[src/rtl/snake_pkg.sv]
// Shared definitions for the snake game datapath: direction codes, PS/2
// scan-code constants, receiver FSM states and the make-code lookup.
package snake_pkg;

  // Direction codes driven on kb and consumed by the game block
  localparam logic [3:0] DIR_UP    = 4'b0000;
  localparam logic [3:0] DIR_DOWN  = 4'b0001;
  localparam logic [3:0] DIR_LEFT  = 4'b0010;
  localparam logic [3:0] DIR_RIGHT = 4'b0011;
  localparam logic [3:0] DIR_STOP  = 4'b1111;

  // Prefix and special scan codes (set 2)
  localparam logic [7:0] SC_EXT   = 8'hE0;
  localparam logic [7:0] SC_BRK   = 8'hF0;
  localparam logic [7:0] SC_ENTER = 8'h5A;

  // Frame receiver states
  typedef enum logic [1:0] {
    RX_IDLE,
    RX_DATA,
    RX_PARITY,
    RX_STOP
  } rx_state_t;

  // Result of looking up a final scan code
  typedef struct packed {
    logic       valid;
    logic [3:0] dir;
  } dir_req_t;

  // Arrow keys need the E0 prefix; WASD keys are plain codes.
  function automatic dir_req_t map_code(input logic ext, input logic [7:0] code);
    dir_req_t req;
    req.valid = 1'b1;
    req.dir   = DIR_STOP;
    if (ext) begin
      case (code)
        8'h75:   req.dir = DIR_UP;
        8'h72:   req.dir = DIR_DOWN;
        8'h6B:   req.dir = DIR_LEFT;
        8'h74:   req.dir = DIR_RIGHT;
        default: req.valid = 1'b0;
      endcase
    end else begin
      case (code)
        8'h1D:   req.dir = DIR_UP;
        8'h1B:   req.dir = DIR_DOWN;
        8'h1C:   req.dir = DIR_LEFT;
        8'h23:   req.dir = DIR_RIGHT;
        default: req.valid = 1'b0;
      endcase
    end
    return req;
  endfunction

endpackage

[src/rtl/ps2_rx.sv]
// PS/2 frame receiver: synchronises the bus lines, detects falling edges of
// the PS/2 clock, assembles 11-bit frames and flags malformed or stalled ones.
module ps2_rx
  import snake_pkg::*;
#(
  parameter int TIMEOUT_CYC = 50000
) (
  input  logic       clk_50,
  input  logic       rst_n,
  input  logic       i_ps2_clk,
  input  logic       i_ps2_data,
  output logic       o_byte_rdy,
  output logic [7:0] o_byte_data,
  output logic       o_frame_err
);

  localparam logic [15:0] TO_LIM = 16'(TIMEOUT_CYC);

  logic [1:0]  r_clk_sync;
  logic [1:0]  r_dat_sync;
  logic        r_clk_prev;
  logic        r_fall;
  logic        r_bit;
  rx_state_t   r_state;
  logic [2:0]  r_bit_cnt;
  logic [7:0]  r_shift;
  logic        r_parity;
  logic [15:0] r_to_cnt;
  logic        r_byte_rdy;
  logic [7:0]  r_byte_data;
  logic        r_frame_err;
  logic        w_timeout;

  // Two-flop synchronisers plus a registered falling-edge strobe on ps2_clk
  always_ff @(posedge clk_50 or negedge rst_n) begin
    if (!rst_n) begin
      // NOTE: synchronisers reset to 1 so an idle bus does not look like a falling edge after reset.
      r_clk_sync <= 2'b11;
      r_dat_sync <= 2'b11;
      r_clk_prev <= 1'b1;
      r_fall     <= 1'b0;
      r_bit      <= 1'b1;
    end else begin
      // NOTE: non-blocking assignments make each flop take its neighbour's pre-edge value, forming a real shift chain.
      r_clk_sync <= {r_clk_sync[0], i_ps2_clk};
      r_dat_sync <= {r_dat_sync[0], i_ps2_data};
      r_clk_prev <= r_clk_sync[1];
      r_fall     <= r_clk_prev & ~r_clk_sync[1];
      r_bit      <= r_dat_sync[1];
    end
  end

  assign w_timeout = (r_state != RX_IDLE) && (r_to_cnt >= TO_LIM);

  // Inter-edge watchdog: clears on every edge, counts (saturating) mid-frame
  always_ff @(posedge clk_50 or negedge rst_n) begin
    if (!rst_n) begin
      r_to_cnt <= '0;
    end else if (w_timeout || r_fall || (r_state == RX_IDLE)) begin
      r_to_cnt <= '0;
    end else if (r_to_cnt != 16'hFFFF) begin
      r_to_cnt <= r_to_cnt + 16'd1;
    end
  end

  // Frame FSM with registered byte-ready and error pulses; timeout beats an edge
  always_ff @(posedge clk_50 or negedge rst_n) begin
    if (!rst_n) begin
      r_state     <= RX_IDLE;
      r_bit_cnt   <= '0;
      r_shift     <= '0;
      r_parity    <= 1'b0;
      r_byte_rdy  <= 1'b0;
      r_byte_data <= '0;
      r_frame_err <= 1'b0;
    end else begin
      r_byte_rdy  <= 1'b0;
      r_frame_err <= 1'b0;
      if (w_timeout) begin
        r_state     <= RX_IDLE;
        r_bit_cnt   <= '0;
        r_shift     <= '0;
        r_frame_err <= 1'b1;
      end else if (r_fall) begin
        case (r_state)
          RX_IDLE: begin
            if (!r_bit) begin
              r_state   <= RX_DATA;
              r_bit_cnt <= '0;
            end else begin
              r_frame_err <= 1'b1;
            end
          end
          RX_DATA: begin
            r_shift <= {r_bit, r_shift[7:1]};
            if (r_bit_cnt == 3'd7) begin
              r_state <= RX_PARITY;
            end else begin
              r_bit_cnt <= r_bit_cnt + 3'd1;
            end
          end
          RX_PARITY: begin
            r_parity <= r_bit;
            r_state  <= RX_STOP;
          end
          RX_STOP: begin
            if (r_bit && (^{r_shift, r_parity})) begin
              r_byte_rdy  <= 1'b1;
              r_byte_data <= r_shift;
            end else begin
              r_frame_err <= 1'b1;
            end
            r_state <= RX_IDLE;
          end
          default: r_state <= RX_IDLE;
        endcase
      end
    end
  end

  assign o_byte_rdy  = r_byte_rdy;
  assign o_byte_data = r_byte_data;
  assign o_frame_err = r_frame_err;

endmodule

[src/rtl/ps2_dir_decoder.sv]
// Turns PS/2 keyboard make-codes into the snake direction code and an Enter
// start pulse. Tracks the E0/F0 prefixes and filters reversals and repeats.
module ps2_dir_decoder
  import snake_pkg::*;
#(
  parameter int TIMEOUT_CYC   = 50000,
  parameter int ALLOW_REVERSE = 0
) (
  input  logic       clk_50,
  input  logic       rst_n,
  input  logic       ps2_clk,
  input  logic       ps2_data,
  output logic [3:0] kb,
  output logic       dir_valid,
  output logic       start,
  output logic       frame_err
);

  logic       w_byte_rdy;
  logic [7:0] w_byte_data;
  logic       w_frame_err;
  dir_req_t   w_req;
  logic       w_opposite;
  logic       w_accept;

  logic       r_ext;
  logic       r_brk;
  logic [3:0] r_kb;
  logic       r_dir_valid;
  logic       r_start;

  ps2_rx #(
    .TIMEOUT_CYC (TIMEOUT_CYC)
  ) u_rx (
    .clk_50      (clk_50),
    .rst_n       (rst_n),
    .i_ps2_clk   (ps2_clk),
    .i_ps2_data  (ps2_data),
    .o_byte_rdy  (w_byte_rdy),
    .o_byte_data (w_byte_data),
    .o_frame_err (w_frame_err)
  );

  // Look up the received code and decide whether it changes the direction
  always_comb begin
    w_req      = map_code(r_ext, w_byte_data);
    w_opposite = (r_kb != DIR_STOP) && (w_req.dir == (r_kb ^ 4'b0001));
    w_accept   = w_req.valid && (w_req.dir != r_kb) &&
                 ((ALLOW_REVERSE != 0) || !w_opposite);
  end

  // Prefix tracking, direction latch and output pulses
  always_ff @(posedge clk_50 or negedge rst_n) begin
    if (!rst_n) begin
      r_ext       <= 1'b0;
      r_brk       <= 1'b0;
      r_kb        <= DIR_STOP;
      r_dir_valid <= 1'b0;
      r_start     <= 1'b0;
    end else begin
      r_dir_valid <= 1'b0;
      r_start     <= 1'b0;
      if (w_byte_rdy) begin
        if (w_byte_data == SC_EXT) begin
          r_ext <= 1'b1;
        end else if (w_byte_data == SC_BRK) begin
          r_brk <= 1'b1;
        end else begin
          r_ext <= 1'b0;
          r_brk <= 1'b0;
          if (!r_brk) begin
            if (w_accept) begin
              r_kb        <= w_req.dir;
              r_dir_valid <= 1'b1;
            end
            if (!r_ext && (w_byte_data == SC_ENTER)) begin
              r_start <= 1'b1;
            end
          end
        end
      end
    end
  end

  assign kb        = r_kb;
  assign dir_valid = r_dir_valid;
  assign start     = r_start;
  assign frame_err = w_frame_err;

endmodule

[config.mk]
export PLATFORM = ihp-sg13g2
export DESIGN_NAME = ps2_dir_decoder
export DESIGN_NICKNAME = d
export VERILOG_FILES = /design/src/rtl/snake_pkg.sv /design/src/rtl/ps2_rx.sv /design/src/rtl/ps2_dir_decoder.sv
export SDC_FILE = /design/constraint.sdc
export NUM_CORES = 1
export LEC_CHECK = 0
export BUFFER_PORTS_ARGS = -buffer_cell sg13g2_buf_2
export CAP_MARGIN = 10
export CELL_PAD_IN_SITES_DETAIL_PLACEMENT = 1
export CELL_PAD_IN_SITES_GLOBAL_PLACEMENT = 1
export CORE_ASPECT_RATIO = 1.5
export CORE_MARGIN = 22
export CORE_UTILIZATION = 40
export DETAILED_ROUTE_END_ITERATION = 12
export PLACE_DENSITY_LB_ADDON = 0.05
export REMOVE_ABC_BUFFERS = 1
export SETUP_SLACK_MARGIN = 0.5
export SLEW_MARGIN = 10
export SYNTH_ARGS = -nofsm -noshare
export SYNTH_HDL_FRONTEND = slang
export SYNTH_SLANG_ARGS = --single-unit
[constraint.sdc]
create_clock -name clk_50 -period 1.3 [get_ports clk_50]
set_input_delay 0.13 -clock clk_50 [delete_from_list [all_inputs] [get_ports clk_50]]
set_output_delay 0.13 -clock clk_50 [all_outputs]
set_load 0.02 [all_outputs]
# Word level (Yosys, flattened, before mapping)
# Cells that the tools add are included.
# word_totals
input_bits	4
output_inout_bits	7
word_cells	120
reg_bits	55
# classes
n_bitwise	7
n_mux	42
reduce_logical	27
eq_ne	23
order_cmp	1
n_addsub	2
# ops
operator	n
== test 8 x 7 -> 1 bit, second input constant	5
2-to-1 mux 16 bit	2
case mux 4 bit (4 select lines)	2
== test 8 x 5 -> 1 bit, second input constant	3
2-to-1 mux 8 bit	3
2-to-1 mux 1 bit	23
adder 16 x 1 -> 16 bit, second input constant	1
== test 8 bit, second input constant	2
greater-or-equal comparator 16 bit, second input constant	1
!= test 16 bit, second input constant	1
2-to-1 mux 3 bit	4
XOR reduction 9 bit	1
== test 8 x 6 -> 1 bit, second input constant	1
2-to-1 mux 2 bit	4
case mux 2 bit (4 select lines)	1
AND reduction 4 bit	2
nonzero test 2 bit	4
OR reduction 4 bit	2
logical AND 1 bit	6
NOT 1 bit	6
case mux 3 bit (2 select lines)	1
AND reduction 2 bit	3
AND reduction 3 bit	2
2-to-1 mux 5 bit	1
18 further kinds	21

# Longest topological paths before layout
# Gate-level depths: netlist of run 1.
# logic_depth
depth_word	13
mapped_depth	8
mapped_depth_nobuf	6

# Modules after synthesis
# A second synthesis of run 1 with hierarchy kept.
# unflattened
cells_unflattened	259
hier_area_um2	4713.7
# modules_own_cells
mod	instances	seq_area_each_um2	area_per_inst_um2	cells_per_inst
ps2_rx	1	2302.5	3802.9	195
ps2_dir_decoder	1	342.9	910.8	64

# Least setup slack after synthesis of run 1
# No wires, ideal clock.
# synth_path
kind	register -> register
from	register u_rx.r_to_cnt[0]
to	register u_rx.r_to_cnt[13]
t_arrival_ps	1079
slack_ps	101
synth_period_minus_slack_ps	1199
setup_ps	120
path_stages_with_launch	7
required_time_ps	1180
path_cell_list	dfrbpq_1 and4_2 nand4_1 nor4_2 nand2_1 xor2_1 nor2_2
# synth_between
elab_chain_len	5
# synth_lines
element	line	text
start: declaration	ps2_rx.sv:28	logic [15:0] r_to_cnt;
start signal: assignment	ps2_rx.sv:62	r_to_cnt <= r_to_cnt + 16'd1;
greater-or-equal comparator 16 bit	ps2_rx.sv:53	assign w_timeout = (r_state != RX_IDLE) && (r_to_cnt >= TO_LIM);
logical AND 1 bit	ps2_rx.sv:53	
logical OR 1 bit (2 in series)	ps2_rx.sv:59	end else if (w_timeout || r_fall || (r_state == RX_IDLE)) begin
2-to-1 mux 16 bit or nonzero test 2 bit (tied branches)	n/a	
# Parallel ways exist; a longest one is shown, timed or not. The select of a mux whose other input is x is not followed.
# A chain may end at the register's enable or synchronous reset.

# Final worst setup path of run 1
# layout_path
from	register u_rx.r_byte_data[4], in the netlist u_rx.o_byte_data[4]
to	register r_kb[0], in the netlist kb[0]
# layout_between
elab_chain_len	8
# layout_lines
element	line	text
start: declaration	ps2_rx.sv:30	logic [7:0] r_byte_data;
start signal: assignment	ps2_rx.sv:109	r_byte_data <= r_shift;
== test 8 x 6 -> 1 bit (tied with other cells)	snake_pkg.sv:45	case (code)
case mux 4 bit (4 select lines), on equally long branches	snake_pkg.sv:45, snake_pkg.sv:37	
2-to-1 mux 5 bit	snake_pkg.sv:36	if (ext) begin
== test 4 bit	ps2_dir_decoder.sv:47	w_opposite = (r_kb != DIR_STOP) && (w_req.dir == (r_kb ^ 4'b0001));
logical AND 1 bit	ps2_dir_decoder.sv:47	
zero test 1 bit	ps2_dir_decoder.sv:49	((ALLOW_REVERSE != 0) || !w_opposite);
logical AND 1 bit	ps2_dir_decoder.sv:48	w_accept = w_req.valid && (w_req.dir != r_kb) &&
AND reduction 5 bit (no line)	n/a	
end signal: assignment	ps2_dir_decoder.sv:73	r_kb <= w_req.dir;
end: declaration	ps2_dir_decoder.sv:28	logic [3:0] r_kb;
# Parallel ways exist; a longest one is shown, timed or not.

==> results.txt, run 1 <==
flops & latches, synth: 54
routability cong.: 0.4619
FILL cells: 801
Final Hold Viols: 0
n_taps: 0
final setup TNS: 0 ns
Worst Setup Slack, final: 0.04409 ns
CTS tree: built
Antenna diodes: 0
Main synth FF type: dfrbpq_1
vias: 2,143
status: finished clean
Worst-Margin Slew: 0.2479 ns
Startpoint Class: register
Post-layout nets: 366
initial antenna violation count: 0
# H-tree levels: 3
Worst EP arrival: 1.38 ns
root buffer cell: buf_4
hold crit path type: input port to async pin
worst hold slack: 0.1344 ns
clock-pin slew on the worst setup and hold paths: 0.05 ns
Final Cycle Share: 96.61%
die height: 178.1 um
proportion of layout cells with a drive suffix above 1: 27.07%
commonest non-fill, non-tap cell in the layout: buf_1
Pleak: 364.3 nW
Avg Synthesized Cell Area: 17.89 um^2
max-fanout violation count: 0
Internal: 3.678 mW
sw frac: 26.51%
CP max stage delay: 0.22 ns
combinational share of power: 28.4%
total length of routed wires: 8.770 mm
Avg Vias per Cell: 5.920
final setup fails: 0
RSZ-0062 raised after global routing: yes
Clock Latency Late Sink: 0.23 ns
Chip Width: 133.4 um
Core Area: 11,810 um^2
Initial Utilization: 40.58%
sw power: 1.327 mW
critical path peak fanout: 6
Tmin final: 1.256 ns
vias in the first global route: 2,203
post-synthesis sequential area ratio: 55.19%
largest net degree at the start of global routing: 9
sequential fraction of design power: 59.5%
clock share of power: 12.2%
Detail Route Antenna Nets: 0
crit end category: register
most frequent cells in the layout: buf_1, dfrbpq_1, o21ai_1
FP Rows: 35
fin area: 5964 um^2
Ys Warns: 1
CP required: 1.42 ns
slew margin rel.: 90.11%
Overall Global Routing Usage: 5.288%
DPL Wire Length: 6.432 mm
slowest stage cell on the critical path: dfrbpq_2
Setup CP Type: register to register
max-slew violation count: 0
Non-Filler Instances: 362
Syn-to-layout area delta: 24.41%
Post-Synthesis Cell Area: 4794 um^2
Clock Path Buffers: 2
power density cells: 839.2 nW/um^2
drt first pass iters: 4
Finished Core Util: 50.49%
Placed Cells: 320
max_cap viols: 0
Num CTS Buffers: 9
DR iter-0 viols: 89
die area: 23,750 um^2
post-synthesis cell count: 268
Crit path top cell by count: or4_1
worst path cell trace: buf_1, nand3b_1, or4_1, o21ai_1, or4_1, and4_1, mux2_1
skew final: 0.003952 ns
drt drc: 0
maximum vdd drop: 0.01049 V
Top Ports: 11
total power: 5.005 mW
post-DR wirelength/cell: 24.23 um
Place WS: 0.02205 ns
I/O Buffers: 10
total gr overflow: 0
CTS Sinks: 54
synth unique cells: 32
area post-placement: 5238 um^2
first-pass GRT wire length: 13.87 mm
Peak Freq: 0.7962 GHz
logic make-up after synthesis:
family          Yosys count  synth area share (%)
flops                    54                 55.19
simple gates            111                 21.27
xor+xnor                 22                 6.662
buf+inv                  24                 3.520
mux                      10                 3.785
compound gates           47                 9.570
sequential cells by signal (all words and copies together) (netlist names), 2 cells and up:
signal / flops
u_rx.r_to_cnt: 16
u_rx.o_byte_data: 8
u_rx.r_shift: 8
kb: 3
u_rx.r_bit_cnt: 3
u_rx.r_clk_sync: 2
u_rx.r_dat_sync: 2
u_rx.r_state: 2
power by group through the flow:
stage	Clock [mW]	Combinational, mW	Sequential, mW
3_5_place_dp	0	1.22	2.99
4_1_cts	0.633	1.38	2.97
6_report	0.608	1.42	2.98
5_1_grt	0.693	1.58	3.01
3_3_place_gp	0	1.21	2.98
2_1_floorplan	0	0.735	2.97
final cells by class:
cell class	instances	area [um^2]	area share [%]
repair buffers	93	905.4	15.18
multi-input cells	190	2168	36.36
clock buffers	9	130.6	2.190
inverters	14	78.02	1.308
flip-flops and latches	54	2671	44.78
clock inverters	2	10.89	0.1825
final timing paths:
| path | endpoint | start | depth (start not counted) | slack [ns] |
|---|---|---|---|---|
| min in group clk_50 | u_rx.r_clk_sync[1]$_DFF_PN1_ | u_rx.r_clk_sync[0]$_DFF_PN1_ | 0 | 0.20 |
| worst min register to register | u_rx.r_clk_sync[1]$_DFF_PN1_ | u_rx.r_clk_sync[0]$_DFF_PN1_ | 0 | 0.20 |
| worst min-delay path | u_rx.r_shift[3]$_DFFE_PN0P_ | rst_n | 1 | 0.13 |
| worst max register to register | kb[0]$_DFFE_PN1P_ | u_rx.o_byte_data[4]$_DFFE_PN0P_ | 7 | 0.04 |
| max in group asynchronous | u_rx.r_to_cnt[3]$_DFF_PN0_ | rst_n | 3 | 0.72 |
| worst max-delay path | kb[0]$_DFFE_PN1P_ | u_rx.o_byte_data[4]$_DFFE_PN0P_ | 7 | 0.04 |
cell usage after synthesis, drive strengths merged (6+ instances only):
library cell,instances,area (um^2)
nor2b,7,67.13
dfrbpq,54,2645
inv,14,76.20
a22oi,9,97.64
xnor2,14,203.2
nor3,6,54.43
nand2,26,188.7
mux2,10,181.4
o21ai,23,208.7
a21oi,11,99.79
nand3,8,72.58
nand4,9,97.98
buf,10,92.53
nor2,27,199.6
xor2,8,116.1
repair_timing:
item	CTS	global route
pin swaps	30	22
cloned	0	0
resized for setup	58	15
endpoints found under the hold margin	2	0
hold buffers	2	0
endpoints found under the setup margin	47	49
setup buffers	16	13
worst max-delay path: cells and delay by family, from the launching register on:
family,cells,cell delay [ns]
buffers and inverters,1,0.09
AO/OA/AOI/OAI,1,0.06
multiplexers,1,0.16
AND/OR/NAND/NOR,4,0.61
flip-flops,1,0.22
per-layer routing:
layer   vias up  routed length (um)  GRT usage (%)
Metal5        -                   0              0
Metal4        0                 192         0.1814
Metal3       30                3088          6.733
Metal2      952                5488          15.44
Metal1     1161                   -              -
No activity file was read; power rests on OpenSTA's default activity.
==> inputs of run 2 (changes only) <==
- clock period: 1.3 -> 1.2 ns (I/O delays scaled with it)
==> results.txt, run 2 (synthesis gave the netlist of run 1 again) <==
worst hold slack: 0.1148 ns (-0.01961 ns)
total length of routed wires: 9.180 mm (+4.7%)
Top Ports: 11 (unchanged)
max_cap viols: 0 (unchanged)
slowest stage cell on the critical path: dfrbpq_1
Overall Global Routing Usage: 5.764% (+0.48 points)
largest net degree at the start of global routing: 9 (unchanged)
Place WS: -0.08917 ns (-0.1112 ns)
Internal: 4.066 mW (+11%)
clock share of power: 12.0% (-0.2 points)
Chip Width: 133.4 um (unchanged)
Detail Route Antenna Nets: 0 (unchanged)
RSZ-0062 raised after global routing: yes
Worst Setup Slack, final: -0.07582 ns (-0.1199 ns)
slew margin rel.: 90.81% (+0.70 points)
Clock Path Buffers: 2 (unchanged)
worst r2r dst: kb[0]$_DFFE_PN1P_
initial antenna violation count: 0 (unchanged)
die height: 178.1 um (unchanged)
vias: 2,238 (+4.4%)
register bank with the most flops: u_rx.r_to_cnt
first-pass GRT wire length: 15.07 mm (+8.7%)
Worst EP arrival: 1.41 ns (+0.03 ns)
crit end category: register
fin area: 6245 um^2 (+4.7%)
commonest non-fill, non-tap cell in the layout: buf_1
proportion of layout cells with a drive suffix above 1: 24.23% (-2.8 points)
CP max stage delay: 0.21 ns (about the same)
drt first pass iters: 4 (unchanged)
maximum vdd drop: 0.01054 V (+0.49%)
final setup TNS: -0.1161 ns (-0.1161 ns)
Clock Latency Late Sink: 0.25 ns (+0.02 ns)
Num CTS Buffers: 9 (unchanged)
FF-to-FF path depth: 7 (unchanged)
Reg2Reg Launch Point: u_rx.o_byte_data[2]$_DFFE_PN0P_
most frequent cells in the layout: buf_1, dfrbpq_1, o21ai_1
Startpoint Class: register
hold crit path type: input port to async pin
number of flip-flops under the largest register name: 16 (unchanged)
max-slew violation count: 0 (unchanged)
post-DR wirelength/cell: 23.66 um (-2.3%)
final setup fails: 2 (+2)
n_taps: 0 (unchanged)
die area: 23,750 um^2 (unchanged)
total power: 5.576 mW (+11%)
Metal4 routed WL: 102 um (-47%)
# H-tree levels: 3 (unchanged)
power density cells: 892.8 nW/um^2 (+6.4%)
Final Cycle Share: 106.3% (+9.7 points)
sequential fraction of design power: 56.8% (-2.7 points)
Final Hold Viols: 0 (unchanged)
Placed Cells: 353 (+10%)
worst path cell trace: nor2b_2, buf_2, and3_1, a22oi_1, o21ai_1, and4_1, mux2_1
failing checks: setup timing
worst reg-to-reg setup slack: -0.08 ns (-0.12 ns)
Top Metal Used: Metal4
CTS tree: built
DPL Wire Length: 6.754 mm (+5.0%)
max-fanout violation count: 0 (unchanged)
FP Rows: 35 (unchanged)
vias in the first global route: 2,364 (+7.3%)
DR iter-0 viols: 102 (+15%)
WL Metal2: 6.053 mm (+10%)
top cell family by delay on the critical path: simple AND/OR/NAND/NOR gates
Post-layout nets: 392 (+7.1%)
Syn-to-layout area delta: 30.28%
root buffer cell: buf_4
Pleak: 347.3 nW (-4.7%)
critical path peak fanout: 4 (-2)
status: finished with violations
area post-placement: 5458 um^2 (+4.2%)
routed wl Metal3: 3.024 mm (-2.1%)
Avg Vias per Cell: 5.768 (-2.6%)
CTS Sinks: 54 (unchanged)
Finished Core Util: 52.87% (+2.4 points)
CP required: 1.34 ns (-0.08 ns)
clock-pin slew on the worst setup and hold paths: 0.05 ns (about the same)
Initial Utilization: 40.58% (unchanged)
Antenna diodes: 0 (unchanged)
drt drc: 0 (unchanged)
Tmin final: 1.276 ns (+0.01991 ns)
Setup CP Type: register to register
Buf+Inv Stages, Crit Path: 1 (unchanged)
Core Area: 11,810 um^2 (unchanged)
total gr overflow: 0 (unchanged)
Non-Filler Instances: 388 (+7.2%)
routability cong.: 0.4677 (+1.3%)
Peak Freq: 0.7838 GHz (-1.6%)
sw frac: 27.08% (+0.57 points)
I/O Buffers: 10 (unchanged)
Worst-Margin Slew: 0.2304 ns (-0.01756 ns)
skew final: 0.006513 ns (+0.002560 ns)
sw power: 1.510 mW (+14%)
combinational share of power: 31.2% (+2.8 points)
-- run 2: cell types whose count changed in the layout (fill, tap and decap cells not counted), sizes merged --
cell | previous run | this run
buf | 100 | 126
-- run 2: final cells by class --
class	instances	area, um^2
multi-input cells	190	2157
fillers	791	5567
repair buffers	119	1194
clock buffers	9	130.6
clock inverters	2	10.89
flip-flops and latches	54	2664
inverters	14	88.91
-- run 2: worst register-to-register path: stages (launching register included) --
cell      delay [ns]
dfrbpq_1        0.21
nor2b_2         0.15
buf_2           0.12
and3_1          0.12
a22oi_1         0.07
o21ai_1         0.12
and4_1          0.21
mux2_1          0.17
-- run 2: worst max path at each step --
| stage | from | endpoint | slack [ns] | cells after the start |
|---|---|---|---|---|
| after floorplan | u_rx.r_to_cnt[4]$_DFF_PN0_ | u_rx.o_byte_data[4]$_DFFE_PN0P_ | -0.24 | 6 |
| after global placement | u_rx.o_byte_data[2]$_DFFE_PN0P_ | kb[0]$_DFFE_PN1P_ | -0.06 | 7 |
| after detailed placement | u_rx.r_to_cnt[4]$_DFF_PN0_ | u_rx.r_shift[3]$_DFFE_PN0P_ | -0.09 | 7 |
| after CTS | u_rx.o_byte_data[4]$_DFFE_PN0P_ | kb[0]$_DFFE_PN1P_ | -0.07 | 7 |
| after global routing | u_rx.o_byte_data[2]$_DFFE_PN0P_ | kb[0]$_DFFE_PN1P_ | -0.17 | 7 |
| final | u_rx.o_byte_data[2]$_DFFE_PN0P_ | kb[0]$_DFFE_PN1P_ | -0.08 | 7 |
-- run 2: power groups by stage --
stage                     logic (mW)  clock network [mW]  registers [mW]
final                           1.74               0.669            3.17
after global routing            1.91               0.763            3.21
after CTS                       1.72               0.709            3.16
after detailed placement        1.49                   0            3.19
after global placement          1.47                   0            3.18
after floorplan                0.797                   0            3.22
-- run 2: repair_timing --
action / 4_1_cts / 5_1_grt
setup buffers: 18 / 4
endpoints found under the setup margin: 51 / 52
resized for setup: 63 / 12
endpoints found under the hold margin: 2 / 0
pin swaps: 36 / 14
hold buffers: 2 / 0
-- run 2: metal layers --
metal	vias to the layer above	track usage [%]
Metal2	1000	17.43
Metal3	19	6.943
Metal5	-	0
Metal1	1219	-
Metal4	0	0.1209
==> inputs of run 3 (changes only) <==
- BUFFER_PORTS_ARGS: -buffer_cell sg13g2_buf_2 -> -buffer_cell sg13g2_buf_1
- PLACE_DENSITY: not set -> 0.65
- PLACE_DENSITY_LB_ADDON: 0.05 -> not set
==> results.txt, run 3 (synthesis gave the netlist of run 1 again) <==
CTS Sinks: 54 (unchanged)
drt first pass iters: 4 (unchanged)
n_taps: 0 (unchanged)
Metal4 routed WL: 257 um (+150%)
post-DR wirelength/cell: 24.09 um (+1.8%)
Detail Route Antenna Nets: 0 (unchanged)
most frequent cells in the layout: buf_1, dfrbpq_1, o21ai_1
combinational share of power: 33.2% (+2.0 points)
DPL Wire Length: 6.607 mm (-2.2%)
CP required: 1.32 ns (-0.02 ns)
Place WS: -0.07739 ns (+0.01178 ns)
hold crit path type: input port to async pin
Placed Cells: 349 (-1.1%)
largest net degree at the start of global routing: 9 (unchanged)
Avg Vias per Cell: 5.845 (+1.3%)
proportion of layout cells with a drive suffix above 1: 31.09% (+6.9 points)
Final Hold Viols: 0 (unchanged)
drt drc: 0 (unchanged)
max-fanout violation count: 0 (unchanged)
FP Rows: 35 (unchanged)
sw frac: 27.28% (+0.20 points)
routability cong.: 0.4608 (-1.5%)
initial antenna violation count: 0 (unchanged)
number of flip-flops under the largest register name: 16 (unchanged)
Top Ports: 11 (unchanged)
Internal: 4.169 mW (+2.5%)
power density cells: 902.0 nW/um^2 (+1.0%)
total gr overflow: 0 (unchanged)
sw power: 1.564 mW (+3.6%)
FILL cells: 787 (-0.51%)
Num CTS Buffers: 9 (unchanged)
Clock Path Buffers: 2 (unchanged)
clock share of power: 11.3% (-0.7 points)
root buffer cell: buf_4
maximum vdd drop: 0.01622 V (+54%)
Post-layout nets: 390 (-0.51%)
Setup CP Type: register to register
worst reg-to-reg setup slack: -0.06 ns (+0.02 ns)
crit end category: register
Initial Utilization: 40.58% (unchanged)
die area: 23,750 um^2 (unchanged)
critical path peak fanout: 7 (+3)
max_cap viols: 0 (unchanged)
routed wl Metal3: 3.079 mm (+1.8%)
Clock Latency Late Sink: 0.23 ns (-0.02 ns)
Chip Width: 133.4 um (unchanged)
Syn-to-layout area delta: 32.59%
die height: 178.1 um (unchanged)
total length of routed wires: 9.298 mm (+1.3%)
register bank with the most flops: u_rx.r_to_cnt
skew final: 0.005750 ns (-0.0007623 ns)
Pleak: 345.2 nW (-0.61%)
WL Metal2: 5.954 mm (-1.6%)
Final Cycle Share: 105.1% (-1.3 points)
Tmin final: 1.261 ns (-0.01518 ns)
final setup fails: 16 (+14)
Core Area: 11,810 um^2 (unchanged)
RSZ-0062 raised after global routing: yes
Non-Filler Instances: 386 (-0.52%)
clock-pin slew on the worst setup and hold paths: 0.05 ns (about the same)
Peak Freq: 0.7932 GHz (+1.2%)
commonest non-fill, non-tap cell in the layout: buf_1
vias in the first global route: 2,314 (-2.1%)
max-slew violation count: 0 (unchanged)
vias: 2,256 (+0.80%)
Worst-Margin Slew: 0.2309 ns (+0.0005858 ns)
Startpoint Class: register
Overall Global Routing Usage: 5.691% (-0.074 points)
Worst EP arrival: 1.38 ns (-0.03 ns)
Worst Setup Slack, final: -0.06064 ns (+0.01518 ns)
status: finished with violations
first-pass GRT wire length: 14.93 mm (-0.96%)
CTS tree: built
sequential fraction of design power: 55.5% (-1.3 points)
# H-tree levels: 3 (unchanged)
I/O Buffers: 10 (unchanged)
failing checks: setup timing
slew margin rel.: 90.79% (about the same)
Antenna diodes: 0 (unchanged)
DR iter-0 viols: 100 (-2.0%)
run 3: cell count changes in the layout (fill, tap and decap cells not counted), sizes merged:
cell | previous run | this run
buf | 126 | 124
run 3: final timing paths:
path                                           endpoint                            start  cells after the start
max                                   kb[0]$_DFFE_PN1P_  u_rx.o_byte_data[3]$_DFFE_PN0P_                      7
min                        u_rx.r_clk_sync[0]$_DFF_PN1_                            rst_n                      1
max reg2reg                           kb[0]$_DFFE_PN1P_  u_rx.o_byte_data[3]$_DFFE_PN0P_                      7
min reg2reg                u_rx.r_clk_sync[1]$_DFF_PN1_     u_rx.r_clk_sync[0]$_DFF_PN1_                      0
max in group asynchronous         u_rx.r_fall$_DFF_PN0_                            rst_n                      2
min in group clk_50        u_rx.r_clk_sync[1]$_DFF_PN1_     u_rx.r_clk_sync[0]$_DFF_PN1_                      0
run 3: routing by layer:
layer   part of all wire (%)  up-vias  global-route usage (%)
Metal1                     -     1209                       -
Metal2                    64     1003                   17.51
Metal3                    33       42                   6.718
Metal4                   2.8        2                       0
Metal5                 0.075        -                       0
run 3: area by class of cell:
cell class | instances | area (um^2) | share of cell area [%]
inverters | 14 | 88.91 | 1.399
clock inverters | 2 | 10.89 | 0.1713
flip-flops and latches | 54 | 2674 | 42.08
clock buffers | 9 | 130.6 | 2.055
multi-input cells | 190 | 2203 | 34.66
repair buffers | 117 | 1248 | 19.64
run 3: through the flow:
| stage | TNS, ns | hold slack (ns) | power, mW | cell area, um^2 | utilization, % |
|---|---|---|---|---|---|
| floorplan | -2.048 | 0.1708 | 4.019 | 4701 | - |
| global placement | -0.8618 | 0.1862 | 4.646 | 5441 | 46.07 |
| detailed placement | -0.9530 | 0.1880 | 4.686 | 5441 | 46.07 |
| CTS | -0.02436 | 0.1833 | 5.620 | 6200 | 52.49 |
| global route | -2.745 | 0.1833 | 6.033 | 6356 | 53.81 |
| finish | -0.2436 | 0.1887 | 5.733 | 6356 | 53.81 |
run 3: power groups by stage:
stage          sequential (mW)  combinational [mW]  clock [mW]
3_5_place_dp              3.18                1.51           0
6_report                  3.18                1.90       0.647
3_3_place_gp              3.17                1.47           0
4_1_cts                   3.17                1.77       0.678
5_1_grt                   3.22                2.08       0.739
2_1_floorplan             3.22               0.797           0
run 3: timing repair:
item / CTS / global route
setup buffers: 20 / 4
pin swaps: 33 / 29
hold buffers: 2 / 0
endpoints found under the setup margin: 51 / 54
gates resized for setup: 89 / 25
cloned: 0 / 0
endpoints found under the hold margin: 2 / 0
run 3: worst max-delay path: stages (launching register included):
cell and delay, ns:
dfrbpq_2 0.21, buf_1 0.08, nand2b_1 0.08, o21ai_1 0.12, a22oi_1 0.12, o21ai_1 0.18, and4_1 0.20, mux2_1 0.16
